<file path="src/rtl/exception_vector_loader_pkg.sv">
// Shared constants for the exception vector loader: FSM states,
// memory-address selector codes, vector addresses and cause codes.
package exception_vector_loader_pkg;

    localparam logic [1:0] ST_IDLE    = 2'd0;
    localparam logic [1:0] ST_FETCH   = 2'd1;
    localparam logic [1:0] ST_CAPTURE = 2'd2;
    localparam logic [1:0] ST_LOAD    = 2'd3;

    localparam logic [2:0] SEL_PC         = 3'b000;
    localparam logic [2:0] SEL_ALUOUT     = 3'b001;
    localparam logic [2:0] SEL_ALURES     = 3'b010;
    localparam logic [2:0] SEL_VEC_OPCODE = 3'b011;
    localparam logic [2:0] SEL_VEC_OVF    = 3'b100;
    localparam logic [2:0] SEL_VEC_DIV0   = 3'b101;

    localparam logic [7:0] VEC_ADDR_OPCODE = 8'd253;
    localparam logic [7:0] VEC_ADDR_OVF    = 8'd254;
    localparam logic [7:0] VEC_ADDR_DIV0   = 8'd255;

    localparam logic [1:0] CAUSE_NONE   = 2'b00;
    localparam logic [1:0] CAUSE_OPCODE = 2'b01;
    localparam logic [1:0] CAUSE_OVF    = 2'b10;
    localparam logic [1:0] CAUSE_DIV0   = 2'b11;

    // Fixed priority: opcode > overflow > div0.
    function automatic logic [2:0] vec_sel(input logic op,
                                           input logic ovf,
                                           input logic div0);
        if (op)        return SEL_VEC_OPCODE;
        else if (ovf)  return SEL_VEC_OVF;
        else if (div0) return SEL_VEC_DIV0;
        else           return SEL_PC;
    endfunction

    function automatic logic [1:0] cause_of(input logic op,
                                            input logic ovf,
                                            input logic div0);
        if (op)        return CAUSE_OPCODE;
        else if (ovf)  return CAUSE_OVF;
        else if (div0) return CAUSE_DIV0;
        else           return CAUSE_NONE;
    endfunction

endpackage

</file>
<file path="src/rtl/exception_vector_loader_latency_counter.sv">
// Loadable 3-bit down-counter with zero flag; times the memory read wait.
// Ports: clk, reset (async active-low), load_i/load_val_i, dec_i, zero_o.
module latency_counter (
    input  logic       clk,
    input  logic       reset,
    input  logic       load_i,
    input  logic [2:0] load_val_i,
    input  logic       dec_i,
    output logic       zero_o
);

    logic [2:0] cnt_q;
    logic [2:0] cnt_d;

    always_comb begin
        cnt_d = cnt_q;
        if (load_i)
            cnt_d = load_val_i;
        else if (dec_i && cnt_q != 3'd0)
            cnt_d = cnt_q - 3'd1;
    end

    always_ff @(posedge clk or negedge reset) begin
        if (!reset) cnt_q <= 3'd0;
        else        cnt_q <= cnt_d;
    end

    assign zero_o = (cnt_q == 3'd0);

endmodule

</file>
<file path="src/rtl/exception_vector_loader.sv">
// Exception sequencer: selects the vector byte address, waits MEM_LATENCY
// cycles, loads the zero-extended byte into PC and pc_in-4 into EPC.
// Ports: clk, reset (async active-low), exc_opcode/exc_overflow/exc_div0,
// pc_in, mem_data in; iord_sel, mem_wr, epc_load/epc_value,
// pc_load/pc_value, busy out. Macro EXC_CAUSE_EN adds a 2-bit cause output.
module exception_vector_loader
    import exception_vector_loader_pkg::*;
#(
    parameter int MEM_LATENCY = 2
) (
    input  logic        clk,
    input  logic        reset,
    input  logic        exc_opcode,
    input  logic        exc_overflow,
    input  logic        exc_div0,
    input  logic [31:0] pc_in,
    input  logic [31:0] mem_data,
    output logic [2:0]  iord_sel,
    output logic        mem_wr,
    output logic        epc_load,
    output logic [31:0] epc_value,
    output logic        pc_load,
    output logic [31:0] pc_value,
    output logic        busy
`ifdef EXC_CAUSE_EN
    ,
    output logic [1:0]  cause
`endif
);

    localparam logic [2:0] LAT_M1 = 3'(MEM_LATENCY - 1);

    logic [1:0]  state_q, state_d;
    logic [2:0]  sel_q, sel_d;
    logic        epc_load_q, epc_load_d;
    logic [31:0] epc_value_q, epc_value_d;
    logic        pc_load_q, pc_load_d;
    logic [31:0] pc_value_q, pc_value_d;
    logic        busy_q, busy_d;

    logic req;
    logic accept;
    logic cnt_dec;
    logic cnt_zero;
    logic unused_mem_hi;

    assign req           = exc_opcode | exc_overflow | exc_div0;
    assign accept        = (state_q == ST_IDLE) && req;
    assign cnt_dec       = (state_q == ST_FETCH) && !cnt_zero;
    assign unused_mem_hi = ^mem_data[31:8];

    latency_counter u_cnt (
        .clk        (clk),
        .reset      (reset),
        .load_i     (accept),
        .load_val_i (LAT_M1),
        .dec_i      (cnt_dec),
        .zero_o     (cnt_zero)
    );

    always_comb begin
        state_d     = state_q;
        sel_d       = sel_q;
        epc_value_d = epc_value_q;
        pc_value_d  = pc_value_q;
        busy_d      = busy_q;
        epc_load_d  = 1'b0;
        pc_load_d   = 1'b0;
        unique case (state_q)
            ST_IDLE: begin
                if (req) begin
                    state_d     = ST_FETCH;
                    sel_d       = vec_sel(exc_opcode, exc_overflow, exc_div0);
                    epc_value_d = pc_in - 32'd4;
                    epc_load_d  = 1'b1;
                    busy_d      = 1'b1;
                end
            end
            ST_FETCH: begin
                if (cnt_zero) state_d = ST_CAPTURE;
            end
            ST_CAPTURE: begin
                pc_value_d = {24'b0, mem_data[7:0]};
                pc_load_d  = 1'b1;
                state_d    = ST_LOAD;
            end
            ST_LOAD: begin
                state_d = ST_IDLE;
                sel_d   = SEL_PC;
                busy_d  = 1'b0;
            end
            default: state_d = ST_IDLE;
        endcase
    end

    always_ff @(posedge clk or negedge reset) begin
        if (!reset) begin
            state_q     <= ST_IDLE;
            sel_q       <= SEL_PC;
            epc_load_q  <= 1'b0;
            epc_value_q <= 32'd0;
            pc_load_q   <= 1'b0;
            pc_value_q  <= 32'd0;
            busy_q      <= 1'b0;
        end else begin
            state_q     <= state_d;
            sel_q       <= sel_d;
            epc_load_q  <= epc_load_d;
            epc_value_q <= epc_value_d;
            pc_load_q   <= pc_load_d;
            pc_value_q  <= pc_value_d;
            busy_q      <= busy_d;
        end
    end

`ifdef EXC_CAUSE_EN
    logic [1:0] cause_q, cause_d;

    always_comb begin
        cause_d = cause_q;
        if (accept) cause_d = cause_of(exc_opcode, exc_overflow, exc_div0);
    end

    always_ff @(posedge clk or negedge reset) begin
        if (!reset) cause_q <= CAUSE_NONE;
        else        cause_q <= cause_d;
    end

    assign cause = cause_q;
`endif

    assign iord_sel  = sel_q;
    assign mem_wr    = 1'b0;
    assign epc_load  = epc_load_q;
    assign epc_value = epc_value_q;
    assign pc_load   = pc_load_q;
    assign pc_value  = pc_value_q;
    assign busy      = busy_q;

endmodule
</file>
<file path="config.mk">
export PLATFORM = ihp-sg13g2
export DESIGN_NAME = exception_vector_loader
export DESIGN_NICKNAME = d
export VERILOG_FILES = /design/src/rtl/exception_vector_loader_pkg.sv /design/src/rtl/exception_vector_loader_latency_counter.sv /design/src/rtl/exception_vector_loader.sv
export SDC_FILE = /design/constraint.sdc
export NUM_CORES = 1
export LEC_CHECK = 0
export ABC_AREA = 1
export BUFFER_PORTS_ARGS = -buffer_cell sg13g2_buf_1
export CAP_MARGIN = 30
export CORE_MARGIN = 24
export CORE_UTILIZATION = 30
export DETAILED_ROUTE_END_ITERATION = 8
export GPL_TIMING_DRIVEN = 0
export PLACE_DENSITY = 0.64
export SLEW_MARGIN = 20
export SYNTH_ARGS = -nofsm -noshare
export SYNTH_HDL_FRONTEND = slang
export SYNTH_SLANG_ARGS = --single-unit
</file>
<file path="constraint.sdc">
create_clock -name clk -period 2.57 [get_ports clk]
set_input_delay 0.257 -clock clk [delete_from_list [all_inputs] [get_ports clk]]
set_output_delay 0.257 -clock clk [all_outputs]
set_load 0.01 [all_outputs]
</file>
<file path="ihp-sg13g2_excerpts/config.mk">
# Some lines of ihp-sg13g2/config.mk
# The design's config.mk overrides what is set with ?=.
export DONT_USE_CELLS += \
sg13g2_lgcp_1 \
sg13g2_sighold \
sg13g2_slgcp_1 \
sg13g2_dfrbp_2
export IO_PLACER_V ?= Metal2
export IO_PLACER_H ?= Metal3
export MIN_ROUTING_LAYER    ?= Metal2
export MAX_ROUTING_LAYER    ?= Metal5
</file>
<file path="ihp-sg13g2_excerpts/tech.lef">
# Some lines of ihp-sg13g2/lef/sg13g2_tech.lef
LAYER Metal1
  TYPE ROUTING ;
  DIRECTION HORIZONTAL ;
  PITCH 0.42 ;
  WIDTH 0.16 ;
END Metal1
LAYER Metal2
  TYPE ROUTING ;
  DIRECTION VERTICAL ;
  PITCH 0.48 ;
  WIDTH 0.20 ;
END Metal2
LAYER Metal3
  TYPE ROUTING ;
  DIRECTION HORIZONTAL ;
  PITCH 0.42 ;
  WIDTH 0.20 ;
END Metal3
LAYER Metal4
  TYPE ROUTING ;
  DIRECTION VERTICAL ;
  PITCH 0.48 ;
  WIDTH 0.20 ;
END Metal4
LAYER Metal5
  TYPE ROUTING ;
  DIRECTION HORIZONTAL ;
  PITCH 0.42 ;
  WIDTH 0.20 ;
END Metal5
# Some lines of ihp-sg13g2/lef/sg13g2_stdcell.lef
SITE CoreSite
  CLASS CORE ;
  SIZE 0.48 BY 3.78 ;
END CoreSite
</file>
<file path="ihp-sg13g2_excerpts/setRC.tcl">
# Some lines of ihp-sg13g2/setRC.tcl
# Resistance in kohm and capacitance in pF, per um of wire. Final timing uses extracted values instead.
set_layer_rc -layer Metal2 -resistance 2.53519E-03 -capacitance 1.69121E-04
set_layer_rc -layer Metal3 -resistance 1.54329E-03 -capacitance 1.82832E-04
set_layer_rc -layer Metal4 -resistance 6.31424E-04 -capacitance 1.66454E-04
set_layer_rc -layer Metal5 -resistance 6.84051E-04 -capacitance 8.57431E-05
set_wire_rc -signal -resistance 2.07259E-03 -capacitance 1.73072E-04
set_wire_rc -clock -resistance 2.48603E-03 -capacitance 1.44812E-04
</file>
<file path="ihp-sg13g2_excerpts/cells.lib">
/* An excerpt, not the whole library; the values are those that the flow read. Cells: for some kinds
   of gate, the type with the most total area after synthesis of run 1. It also covers part of the
   worst setup path after synthesis of run 1. Some of that path's arcs have their delay table, in
   full. The other tables are samples, cut to their first index points. Other cells, attributes and
   tables are omitted. */
/* ihp-sg13g2/lib/sg13g2_stdcell_typ_1p20V_25C.lib */
library (sg13g2_stdcell_typ_1p20V_25C) {
  delay_model : table_lookup;
  capacitive_load_unit (1,pf);
  leakage_power_unit : "1pW";
  time_unit : "1ns";
  voltage_unit : "1V";
  nom_temperature : 25;
  nom_voltage : 1.2;
  operating_conditions (sg13g2_stdcell_typ_1p20V_25C) {
    process : 1;
    temperature : 25;
    voltage : 1.2;
  }
  power_lut_template (POWER_7x7ds1) {
    variable_1 : input_transition_time;
    variable_2 : total_output_net_capacitance;
  }
  lu_table_template (TIMING_DELAY_7x7ds1) {
    variable_1 : input_net_transition;
    variable_2 : total_output_net_capacitance;
  }
  power_lut_template (passive_POWER_7x1ds1) {
    variable_1 : input_transition_time;
  }
  cell (sg13g2_a21oi_1) {
    area : 9.072;
    cell_leakage_power : 114.477;
    pin (Y) {
      direction : "output";
      function : "!((A1*A2)+B1)";
      internal_power () {
        related_pin : "B1";
        rise_power (POWER_7x7ds1) {
          index_1 ("0.0186, 0.0966");
          index_2 ("0.001, 0.0234");
          values ( \
            "0.00220478, 0.00264468", \
            "0.00214634, 0.00240001" \
          );
        }
      }
    }
    pin (A1) {
      direction : "input";
      capacitance : 0.00301392;
    }
    pin (A2) {
      direction : "input";
      capacitance : 0.00304949;
    }
    pin (B1) {
      direction : "input";
      capacitance : 0.00287829;
    }
  }
  cell (sg13g2_buf_1) {
    area : 7.2576;
    cell_leakage_power : 110.317;
    pin (X) {
      direction : "output";
      function : "A";
    }
    pin (A) {
      direction : "input";
      capacitance : 0.00226339;
    }
  }
  cell (sg13g2_dfrbpq_1) {
    area : 48.9888;
    cell_leakage_power : 510.516;
    pin (Q) {
      direction : "output";
      function : "IQ";
    }
    pin (CLK) {
      direction : "input";
      capacitance : 0.00276968;
      internal_power () {
        rise_power (passive_POWER_7x1ds1) {
          index_1 ("0.0186, 0.0966");
          values ( \
            "0.0110468, 0.0106605" \
          );
        }
      }
    }
    pin (D) {
      direction : "input";
      capacitance : 0.00141962;
    }
    pin (RESET_B) {
      direction : "input";
      capacitance : 0.00508666;
    }
    ff (IQ,IQN) {
      clear : "RESET_B'";
      clocked_on : "CLK";
      next_state : "D";
    }
  }
  cell (sg13g2_nand3_1) {
    area : 9.072;
    pin (Y) {
      direction : "output";
      function : "!(A*B*C)";
      timing () {
        related_pin : "A";
        timing_sense : negative_unate;
        timing_type : combinational;
        cell_fall (TIMING_DELAY_7x7ds1) {
          index_1 ("0.0186, 0.0966, 0.174, 0.3294, 0.6408, 1.263, 2.5074");
          index_2 ("0.001, 0.0234, 0.039, 0.0648, 0.108, 0.18, 0.3");
          values ( \
            "0.0439296, 0.180243, 0.273306, 0.426913, 0.684112, 1.11264, 1.82685", \
            "0.0694206, 0.217081, 0.310674, 0.464647, 0.722055, 1.15111, 1.86538", \
            "0.0856332, 0.252329, 0.347774, 0.502035, 0.759518, 1.18809, 1.90242", \
            "0.108146, 0.311207, 0.416124, 0.575859, 0.834069, 1.2623, 1.97746", \
            "0.140848, 0.401689, 0.527262, 0.708536, 0.98259, 1.41476, 2.12781", \
            "0.187646, 0.531913, 0.692326, 0.915855, 1.23504, 1.70455, 2.43509", \
            "0.254861, 0.712685, 0.926169, 1.21319, 1.61689, 2.17871, 2.99382" \
          );
        }
      }
    }
    pin (A) {
      direction : "input";
      capacitance : 0.00287977;
    }
    pin (B) {
      direction : "input";
      capacitance : 0.00300949;
    }
    pin (C) {
      direction : "input";
      capacitance : 0.00297917;
    }
  }
  cell (sg13g2_nor2_2) {
    area : 10.8864;
    pin (Y) {
      direction : "output";
      function : "!(A+B)";
      timing () {
        related_pin : "A";
        timing_sense : negative_unate;
        timing_type : combinational;
        cell_rise (TIMING_DELAY_7x7ds1) {
          index_1 ("0.0186, 0.0966, 0.174, 0.3294, 0.6408, 1.263, 2.5074");
          index_2 ("0.001, 0.0234, 0.039, 0.0648, 0.108, 0.18, 0.3");
          values ( \
            "0.0393946, 0.106203, 0.15156, 0.226241, 0.351065, 0.55913, 0.905332", \
            "0.0627281, 0.136898, 0.183051, 0.258155, 0.383367, 0.591488, 0.938075", \
            "0.0745904, 0.16073, 0.209575, 0.286174, 0.411712, 0.620061, 0.966714", \
            "0.0886413, 0.198483, 0.254663, 0.338018, 0.468399, 0.678387, 1.02547", \
            "0.103554, 0.253653, 0.325128, 0.424193, 0.570256, 0.792368, 1.14477", \
            "0.12346, 0.326083, 0.422011, 0.551189, 0.728166, 0.984079, 1.36435", \
            "0.151259, 0.4223, 0.551574, 0.725507, 0.961217, 1.27751, 1.72753" \
          );
        }
      }
    }
    pin (A) {
      direction : "input";
      capacitance : 0.00580332;
    }
    pin (B) {
      direction : "input";
      capacitance : 0.00560432;
    }
  }
}
</file>
# After elaboration in Yosys (flattened, before gate mapping)
# Index checks and enable logic that the tools add are counted.
# Widths: inputs -> output; s select.
# classes
bitwise_logic,2
n_eq_ne,5
muxes,15
n_reduce_logical,12
addsub,2
# ops
cell,count
$sub 32x3->32 const B,1
$mux 3,6
$pmux 2 s4,1
$pmux 3 s2,1
$reduce_and 2->1,3
$eq 2x2->1 const B,2
$mux 1,4
$mux 2,2
$ne 2x2->1 const B,2
$reduce_bool 2->1,2
$logic_and 1x1->1,3
$logic_not 3->1,1
$reduce_bool 3->1,1
$sub 3x1->3 const B,1
$eq 2x1->1 const B,1
$logic_not 2->1,1
$or 1x1->1,2
$pmux 1 s2,1
$logic_not 1->1,1
# word_totals
out_inout_bits,71
wordCells,44
ff_bits,51

# Depth between registers and ports, before layout
# Gate-level depths: netlist of run 1.
# logic_depth
ltp_word,6
mapped_depth,12
mapped_depth_nobuf,12

# Hierarchy
# A second synthesis of run 1 with hierarchy kept.
# hier_totals
hier_cells,293
area_unflattened_um2,4644.6
# by_module_without_submodules
mod,n_inst,seq_area_each_um2,cells_each,area_per_inst_um2
exception_vector_loader,1,2351.5,266,4296.2
latency_counter,1,147.0,27,348.4

# Worst setup path before layout of run 1
# OpenSTA, ideal clock, no wires.
# synth_path
path_kind,input -> register
startpoint,in pc_in[3]
endpoint,reg epc_value_q[31] (netlist: epc_value[31])
t_arrival_ps,1751
slack_ps,701
setup_ps,117
path_buffers,0
path_stages,11
path_cell_list,nor2_2 -> nand4_1 -> nor3_2 -> nand4_1 -> nor3_2 -> nand4_1 -> nor3_2 -> nand3_1 -> nand2b_1 -> nand3_1 -> nand2_1
# synth_via
elab_chain_cells,1
# synth_lines
element,line_no,rtl
start: declaration,exception_vector_loader.sv:16,"input logic [31:0] pc_in,"
$sub 32x3->32,exception_vector_loader.sv:74,epc_value_d = pc_in - 32'd4;
end signal: assignment,exception_vector_loader.sv:109,epc_value_q <= epc_value_d;
end: declaration,exception_vector_loader.sv:36,"logic [31:0] epc_value_q, epc_value_d;"
# Every way passes these cells.
# A chain may end at the register's enable or synchronous reset.

# Worst setup path after layout of run 1
# layout_path
startpoint,in pc_in[2]
endpoint,reg epc_value_q[31] (netlist: epc_value[31])
# Same word-level chain as after synthesis.

# The excerpt's cells in the synthesized netlist of run 1
# synth_cells_by_type
cell_type,count,area_um2
dfrbpq_1,51,2498.4
a21oi_1,30,272.2
buf_1,32,232.2
nand3_1,10,90.7
nor2_2,2,21.8
types not in the excerpt (18),156,1411.4
total,281,4526.7

# Slew, load and delay along the worst setup path after synthesis of run 1
# OpenSTA, ideal clock, no wires.
# synth_path_start
path_kind,input -> register
port_arrival_ns,0.2570
# synth_arcs
cell_type,arc,edges,in_slew_ns,load_cap_pF,cell_delay_ns,t_out_ns
nor2_2,A -> Y,fall -> rise,0.0000,0.0139,0.0713,0.3283
nand4_1,A -> Y,rise -> fall,0.0729,0.0163,0.2011,0.5294
nor3_2,C -> Y,fall -> rise,0.2129,0.0084,0.1276,0.6570
nand4_1,A -> Y,rise -> fall,0.1161,0.0163,0.2177,0.8747
nor3_2,C -> Y,fall -> rise,0.2167,0.0058,0.1145,0.9892
nand4_1,A -> Y,rise -> fall,0.1017,0.0167,0.2158,1.2050
nor3_2,C -> Y,fall -> rise,0.2189,0.0316,0.2505,1.4555
nand3_1,A -> Y,rise -> fall,0.2485,0.0059,0.1368,1.5922
nand2b_1,B -> Y,fall -> rise,0.1093,0.0029,0.0619,1.6541
nand3_1,A -> Y,rise -> fall,0.0447,0.0028,0.0640,1.7181
nand2_1,A -> Y,fall -> rise,0.0530,0.0014,0.0333,1.7514
# synth_path_end
t_arrival_ns,1.7514
t_required_ns,2.4526
slack_ns,0.7011

==> summary.txt, run 1 <==
Detailed routing
  • ANT nets after route: 0
  • WL Metal2: approximately 5.8 mm
  • Vias: 2184
  • Wirelength, routed: around 12 mm
  • Pre-Repair DR Iteration Count: 4
  • Residual DRC: 0
  • DR WL Metal4: between 80 and 90 um
  • Initial DRC Count: about 120
  • WL Metal3: ~5.9 mm
  • Wire per inst: around 28 um
  • Vias per cell: ~5.1

Synth
  • Cell variety after synth: 23
  • Post-Syn Area: about 0.0045 mm2
  • Sequential-to-total area share from yosys stat: 0.552
  • Syn_area_per_cell: 16.1 um2
  • Gate Count Post-Synth: around 280
  • Register bit count reported by yosys: between 50 and 60
  • Synth warn: 1

GRT
  • GRT Total Usage: 0.0550
  • Initial antenna violation count: 0
  • Vias in the first global route: 2399
  • First-pass GRT wire length: ~17 mm
  • GRT overflow: 0
  • Largest net degree at the start of global routing: 9

Clocking
  • CTS resizes: 0
  • H-tree depth: 3
  • CTS Hold Bufs: 0
  • Num CTS Buffers: 9
  • CTS Sinks: between 50 and 60
  • Setup Buffers After CTS: 0
  • CTS Buffer Depth: 2
  • Reg clk slew, reported paths: about 0.05 ns
  • Worst skew pair latency: 0.24 ns
  • CTS tree: done
  • Root Buffer: buf_4

Worst setup path
  • Crit Path Class: input port to flip-flop
  • Worst EP required: approximately 2.7 ns
  • Worst path cell trace: buf_1 > nor2_2 > nand4_1 > nor3_2 > nand4_1 > nor3_2 > nand4_1 > nor3_2 > buf_1 > nand3_1 > nand2b_1 > nand3_1 > nand2_1
  • Worst-path maximum fanout: 8
  • Critical path arrival: around 2.4 ns
  • CP startpoint kind: input port
  • Critical-path top delay cell: nand4_1
  • CP peak stage delay: between 0.3 and 0.4 ns
  • Worst Setup End Kind: flip-flop

Status
  • Status: completed

Final layout
  • Number of nets in the layout: 492
  • Finished Core Util: 0.393
  • Diode count: 0
  • Area Growth Syn to Fin: 24.5%
  • Share of layout cells above drive strength 1: 0.0352
  • Final Non-Filler Cells: approximately 430

Place
  • Gpl congestion: roughly 0.57
  • HPWL after DPL: roughly 9.8 mm
  • Inst Count DP: 412
  • Number of port buffers: 90
  • Dpl ws: approximately 0.075 ns

STA
  • Final setup TNS: 0 ns
  • Slew at the pin closest to its max-slew limit: approximately 0.36 ns
  • Final Max Tran Viols: 0
  • Period utilization: 0.894
  • Final min period: 2.30 ns
  • Max-fanout violation count: 0
  • RSZ-0062 raised after global routing: false
  • Post-route setup slack: between 0.2 and 0.3 ns
  • Final setup vio count: 0
  • Max Clk Rate: between 400 and 500 MHz
  • Hold Fails Final Rpt: 0
  • Worst rel slew slack: 0.856
  • Clock Skew: 0.00728 ns

Floorplan
  • CORE AREA: between 0.01 and 0.015 mm2
  • I/O pins: 140
  • Die H: 171 um
  • # Taps: 0
  • Num rows: 31
  • Die area: 0.0292 mm2
  • Width of the die: about 170 um
  • Initial core utilization: 0.316

Pwr
  • LEAKAGE: 562 nW
  • Maximum VDD drop: roughly 4.0 mV
  • PD cells: about 500 mW/mm2

Run
  • Max-cap violations: 0

Worst hold path
  • Worst hold path class: input port to flip-flop
==> registers in the layout (all words and copies together), names as in the netlist <==
signal / cells
state_q: 2
pc_value: 8
epc_load: 1
pc_load: 1
busy: 1
u_cnt.cnt_q: 3
iord_sel: 3
epc_value: 32
==> through the flow <==
stage	hold WS (ns)	power [mW]	instance area [um2]
3_5_place_dp	0.283	2.58	5480
4_1_cts	0.185	2.90	5640
3_3_place_gp	0.277	2.52	5350
5_1_grt	0.175	3.05	5640
6_report	0.194	2.85	5640
2_1_floorplan	0.265	2.15	4700
==> where the power goes <==
part,internal (mW),switching (mW)
Sequential,1.57,0.103
Clock,0.135,0.186
Combinational,0.349,0.498
Total,2.06,0.788
==> worst max-delay path: cells and delay by family <==
kind,cells,cell delay [ns]
AND/OR/NAND/NOR,11,1.87
buffers and inverters,2,0.29
==> final timing paths <==
path / from / endpoint / slack (ns) / depth (start not counted)
worst max-delay path: pc_in[2] / epc_value[31] / 0.27 / 13
worst min-delay path: pc_in[22] / epc_value[22] / 0.19 / 3
worst max register to register: state_q[1] / epc_value[26] / 1.07 / 8
worst min register to register: epc_value[4] / epc_value[4] / 0.30 / 2
max in group asynchronous: reset / pc_value[0] / 1.63 / 4
min in group asynchronous: reset / epc_value[8] / 0.37 / 2
==> metal layers <==
layer,share of wire,vias up,GRT usage
Metal1,-,1196,-
Metal2,0.49,964,0.127
Metal3,0.50,24,0.0954
Metal4,0.0072,0,0.000466
Metal5,0,-,0
==> cells in the mapped netlist <==
| library cell | number | area [um2] |
|---|---|---|
| nor3_2 | 3 | 49.0 |
| nor3_1 | 5 | 45.4 |
| tielo | 1 | 7.26 |
| nand2_1 | 26 | 189 |
| buf_2 | 1 | 9.07 |
| nor2b_1 | 2 | 18.1 |
| xor2_1 | 4 | 58.1 |
| nand4_1 | 4 | 43.5 |
| dfrbpq_1 | 51 | 2500 |
| a22oi_1 | 6 | 65.1 |
| buf_1 | 32 | 232 |
| nor2_1 | 29 | 210 |
| mux2_1 | 10 | 181 |
| a21o_1 | 7 | 88.9 |
| inv_1 | 33 | 180 |
| and2_1 | 2 | 18.1 |
| nor4_1 | 1 | 10.9 |
| xnor2_1 | 7 | 102 |
| a21oi_1 | 30 | 272 |
| nand2b_1 | 5 | 45.4 |
| nor2_2 | 2 | 21.8 |
| nand3_1 | 10 | 90.7 |
| o21ai_1 | 10 | 90.7 |
==> layout by cell type (no fill, tap or decap), drive strengths merged, types with 10 or more instances in the layout <==
cell    instances
nand2          26
a21oi          30
dfrbpq         51
o21ai          10
inv            38
buf           149
nor2           31
mux2           10
nand3          10
tielo          25
==> cell type report <==
class,count,area (um2)
tie cells,25,181
multi-input cells,163,1600
clock inverters,5,27.2
clock buffers,9,131
inverters,33,180
plain buffers,33,241
flip-flops and latches,51,2500
fillers,936,8710
repair buffers,107,777
==> cells by family after synthesis <==
family                 synth area share
AO/OA/AOI/OAI                     0.114
AND/OR/NAND/NOR                   0.164
XOR/XNOR                         0.0353
buffers and inverters            0.0930
other                           0.00160
flip-flops                        0.552
multiplexers                     0.0401
Note: power is estimated with default switching activity, not from simulation.
==> run 2, diff against run 1 <==
CORE_UTILIZATION = 47   (was 30)
PLACE_DENSITY = 0.9   (was 0.64)
==> run 2 against run 1 <==
Combinational power grew 0.8%. Critical endpoint unchanged. Sequential power hardly changed. Largest cell class unchanged. Clock power down 5%. Total power decreased by 0.10%. Register-to-register slack worse by 0.03 ns. Global-route usage rose by 1.9 points. Final area up 0.13%. Critical path type unchanged. Wire length fell by 3.1%. Hold slack improved by 0.011 ns. First-iteration DRC count is 26% higher. Sequential share of layout area fell by 0.057 points.
==> summary.txt, run 2 (synthesis results as in run 1) <==
Status
  • Status: completed

Floorplan
  • CORE AREA: 0.00925 mm2 (-35%)
  • Die H: 146 um (-14%)
  • Num rows: 25 (-19%)
  • I/O pins: 140 (unchanged)
  • Initial core utilization: 0.489 (+0.174)
  • Width of the die: 146 um (-14%)
  • # Taps: 0 (unchanged)
  • Die area: 0.0214 mm2 (-27%)

Place
  • HPWL after DPL: 9.69 mm (-1.2%)
  • Dpl ws: 0.120 ns (+0.0449 ns)
  • Gpl congestion: 0.562 (-1.2%)
  • Number of port buffers: 90 (unchanged)

Pwr
  • Maximum VDD drop: 4.25 mV (+6.0%)
  • LEAKAGE: 248 nW (-56%)
  • Power, Total: 2.84 mW (-0.10%)
  • PD cells: 504 mW/mm2 (-0.23%)

Detailed routing
  • Residual DRC: 0 (unchanged)
  • ANT nets after route: 0 (unchanged)
  • Wirelength, routed: 11.4 mm (-3.1%)
  • WL Metal2: 5.94 mm (+2.7%)
  • DR WL Metal4: 160 um (+88%)
  • Initial DRC Count: 146 (+26%)
  • Pre-Repair DR Iteration Count: 4 (unchanged)
  • Vias per cell: 5.37 (+4.7%)
  • Vias: 2291 (+4.9%)
  • Wire per inst: 26.6 um (-3.4%)
  • WL Metal3: 5.26 mm (-10%)

Clocking
  • Worst skew pair latency: 0.23 ns (about the same)
  • CTS tree: done
  • CTS resizes: 0 (unchanged)
  • Reg clk slew, reported paths: 0.05 ns (about the same)
  • CTS Hold Bufs: 0 (unchanged)
  • CTS Sinks: 51 (unchanged)
  • Setup Buffers After CTS: 0 (unchanged)
  • Num CTS Buffers: 9 (unchanged)
  • CTS Buffer Depth: 2 (unchanged)
  • Root Buffer: buf_4
  • H-tree depth: 3 (unchanged)

STA
  • Max Clk Rate: 446 MHz (+2.4%)
  • Final Max Tran Viols: 0 (unchanged)
  • Final setup TNS: 0 ns (unchanged)
  • Hold Fails Final Rpt: 0 (unchanged)
  • Post-route setup slack: 0.326 ns (+0.0544 ns)
  • Final setup vio count: 0 (unchanged)
  • Worst rel slew slack: 0.854 (-0.00286)
  • Slew at the pin closest to its max-slew limit: 0.367 ns (+0.00717 ns)
  • Final min period: 2.24 ns (-0.0544 ns)
  • Period utilization: 0.873 (-0.0212)
  • RSZ-0062 raised after global routing: false
  • Clock Skew: 0.00595 ns (-0.00134 ns)
  • Max-fanout violation count: 0 (unchanged)

GRT
  • First-pass GRT wire length: 17.4 mm (+0.25%)
  • Vias in the first global route: 2386 (-0.54%)
  • Initial antenna violation count: 0 (unchanged)
  • GRT overflow: 0 (unchanged)
  • GRT Total Usage: 0.0739 (+0.0189)
  • Largest net degree at the start of global routing: 9 (unchanged)

Worst hold path
  • Hold Path Stages: 3 (unchanged)
  • Worst hold path class: input port to flip-flop

Run
  • Max-cap violations: 0 (unchanged)

Worst setup path
  • Worst EP required: 2.68 ns (about the same)
  • Worst r2r path cells: 8 (unchanged)
  • Crit Path Class: input port to flip-flop
  • Critical path arrival: 2.36 ns (-0.06 ns)
  • Worst Setup End Kind: flip-flop
  • Worst-path maximum fanout: 8 (unchanged)
  • CP startpoint kind: input port

Final layout
  • Number of nets in the layout: 493 (+0.20%)
  • Share of layout cells above drive strength 1: 0.0351 (-0.0000825)
  • Diode count: 0 (unchanged)
  • Commonest cells after routing, fill and taps aside: 140 x buf_1, 51 x dfrbpq_1, 38 x inv_1
  • Area Growth Syn to Fin: 24.6%
  • Finished Core Util: 0.610 (+0.217)
  • Largest register FFs: 32 (unchanged)
  • Commonest non-fill, non-tap cell in the layout: buf_1
## run 2: cell types whose count changed in the layout (fill, tap and decap cells not counted), sizes merged
cell | before | now
buf | 149 | 150
## run 2: report_power, final
group	internal, mW	total [mW]	switching, mW
combinational	0.349	0.854	0.505
clock	0.135	0.305	0.169
sequential	1.58	1.69	0.110
## run 2: area by class of cell
class	instances	area, um2
tie	25	181
inverter	33	180
sequential	51	2500
timing repair buffer	108	784
clock buffer	9	131
multi-input combinational	163	1600
clock inverter	5	27.2
buffer	33	241
fill	515	3610
## run 2: layer usage
metal   vias to the layer above  part of all wire  global-route usage
Metal5                        -                 0                   0
Metal4                        0             0.014                   0
Metal3                       39              0.46               0.120
Metal2                     1052              0.52               0.183
Metal1                     1200                 -                   -
## run 2: worst max-delay path: stages
cell and delay (ns):
buf_1 0.08, nor2_2 0.11, nand4_1 0.25, nor3_2 0.15, nand4_1 0.32, nor3_2 0.15
nand4_1 0.32, nor3_2 0.17, buf_1 0.21, nand3_1 0.14, nand2b_1 0.07, nand3_1 0.08
nand2_1 0.04
## run 2: worst paths after layout
kind	slack (ns)	startpoint	endpoint
min reg2reg	0.30	epc_value[2]	epc_value[2]
max in group asynchronous	1.85	reset	epc_value[5]
max	0.33	pc_in[2]	epc_value[31]
min	0.21	pc_in[29]	epc_value[29]
min in group asynchronous	0.42	reset	epc_value[8]
max reg2reg	1.04	state_q[0]	epc_value[26]
## run 2: metrics by stage
stage,hold slack (ns),cells,area (um2)
global placement,0.277,395,5350
global route,0.205,427,5640
CTS,0.190,427,5640
floorplan,0.265,305,4700
finish,0.205,427,5640
detailed placement,0.288,413,5480
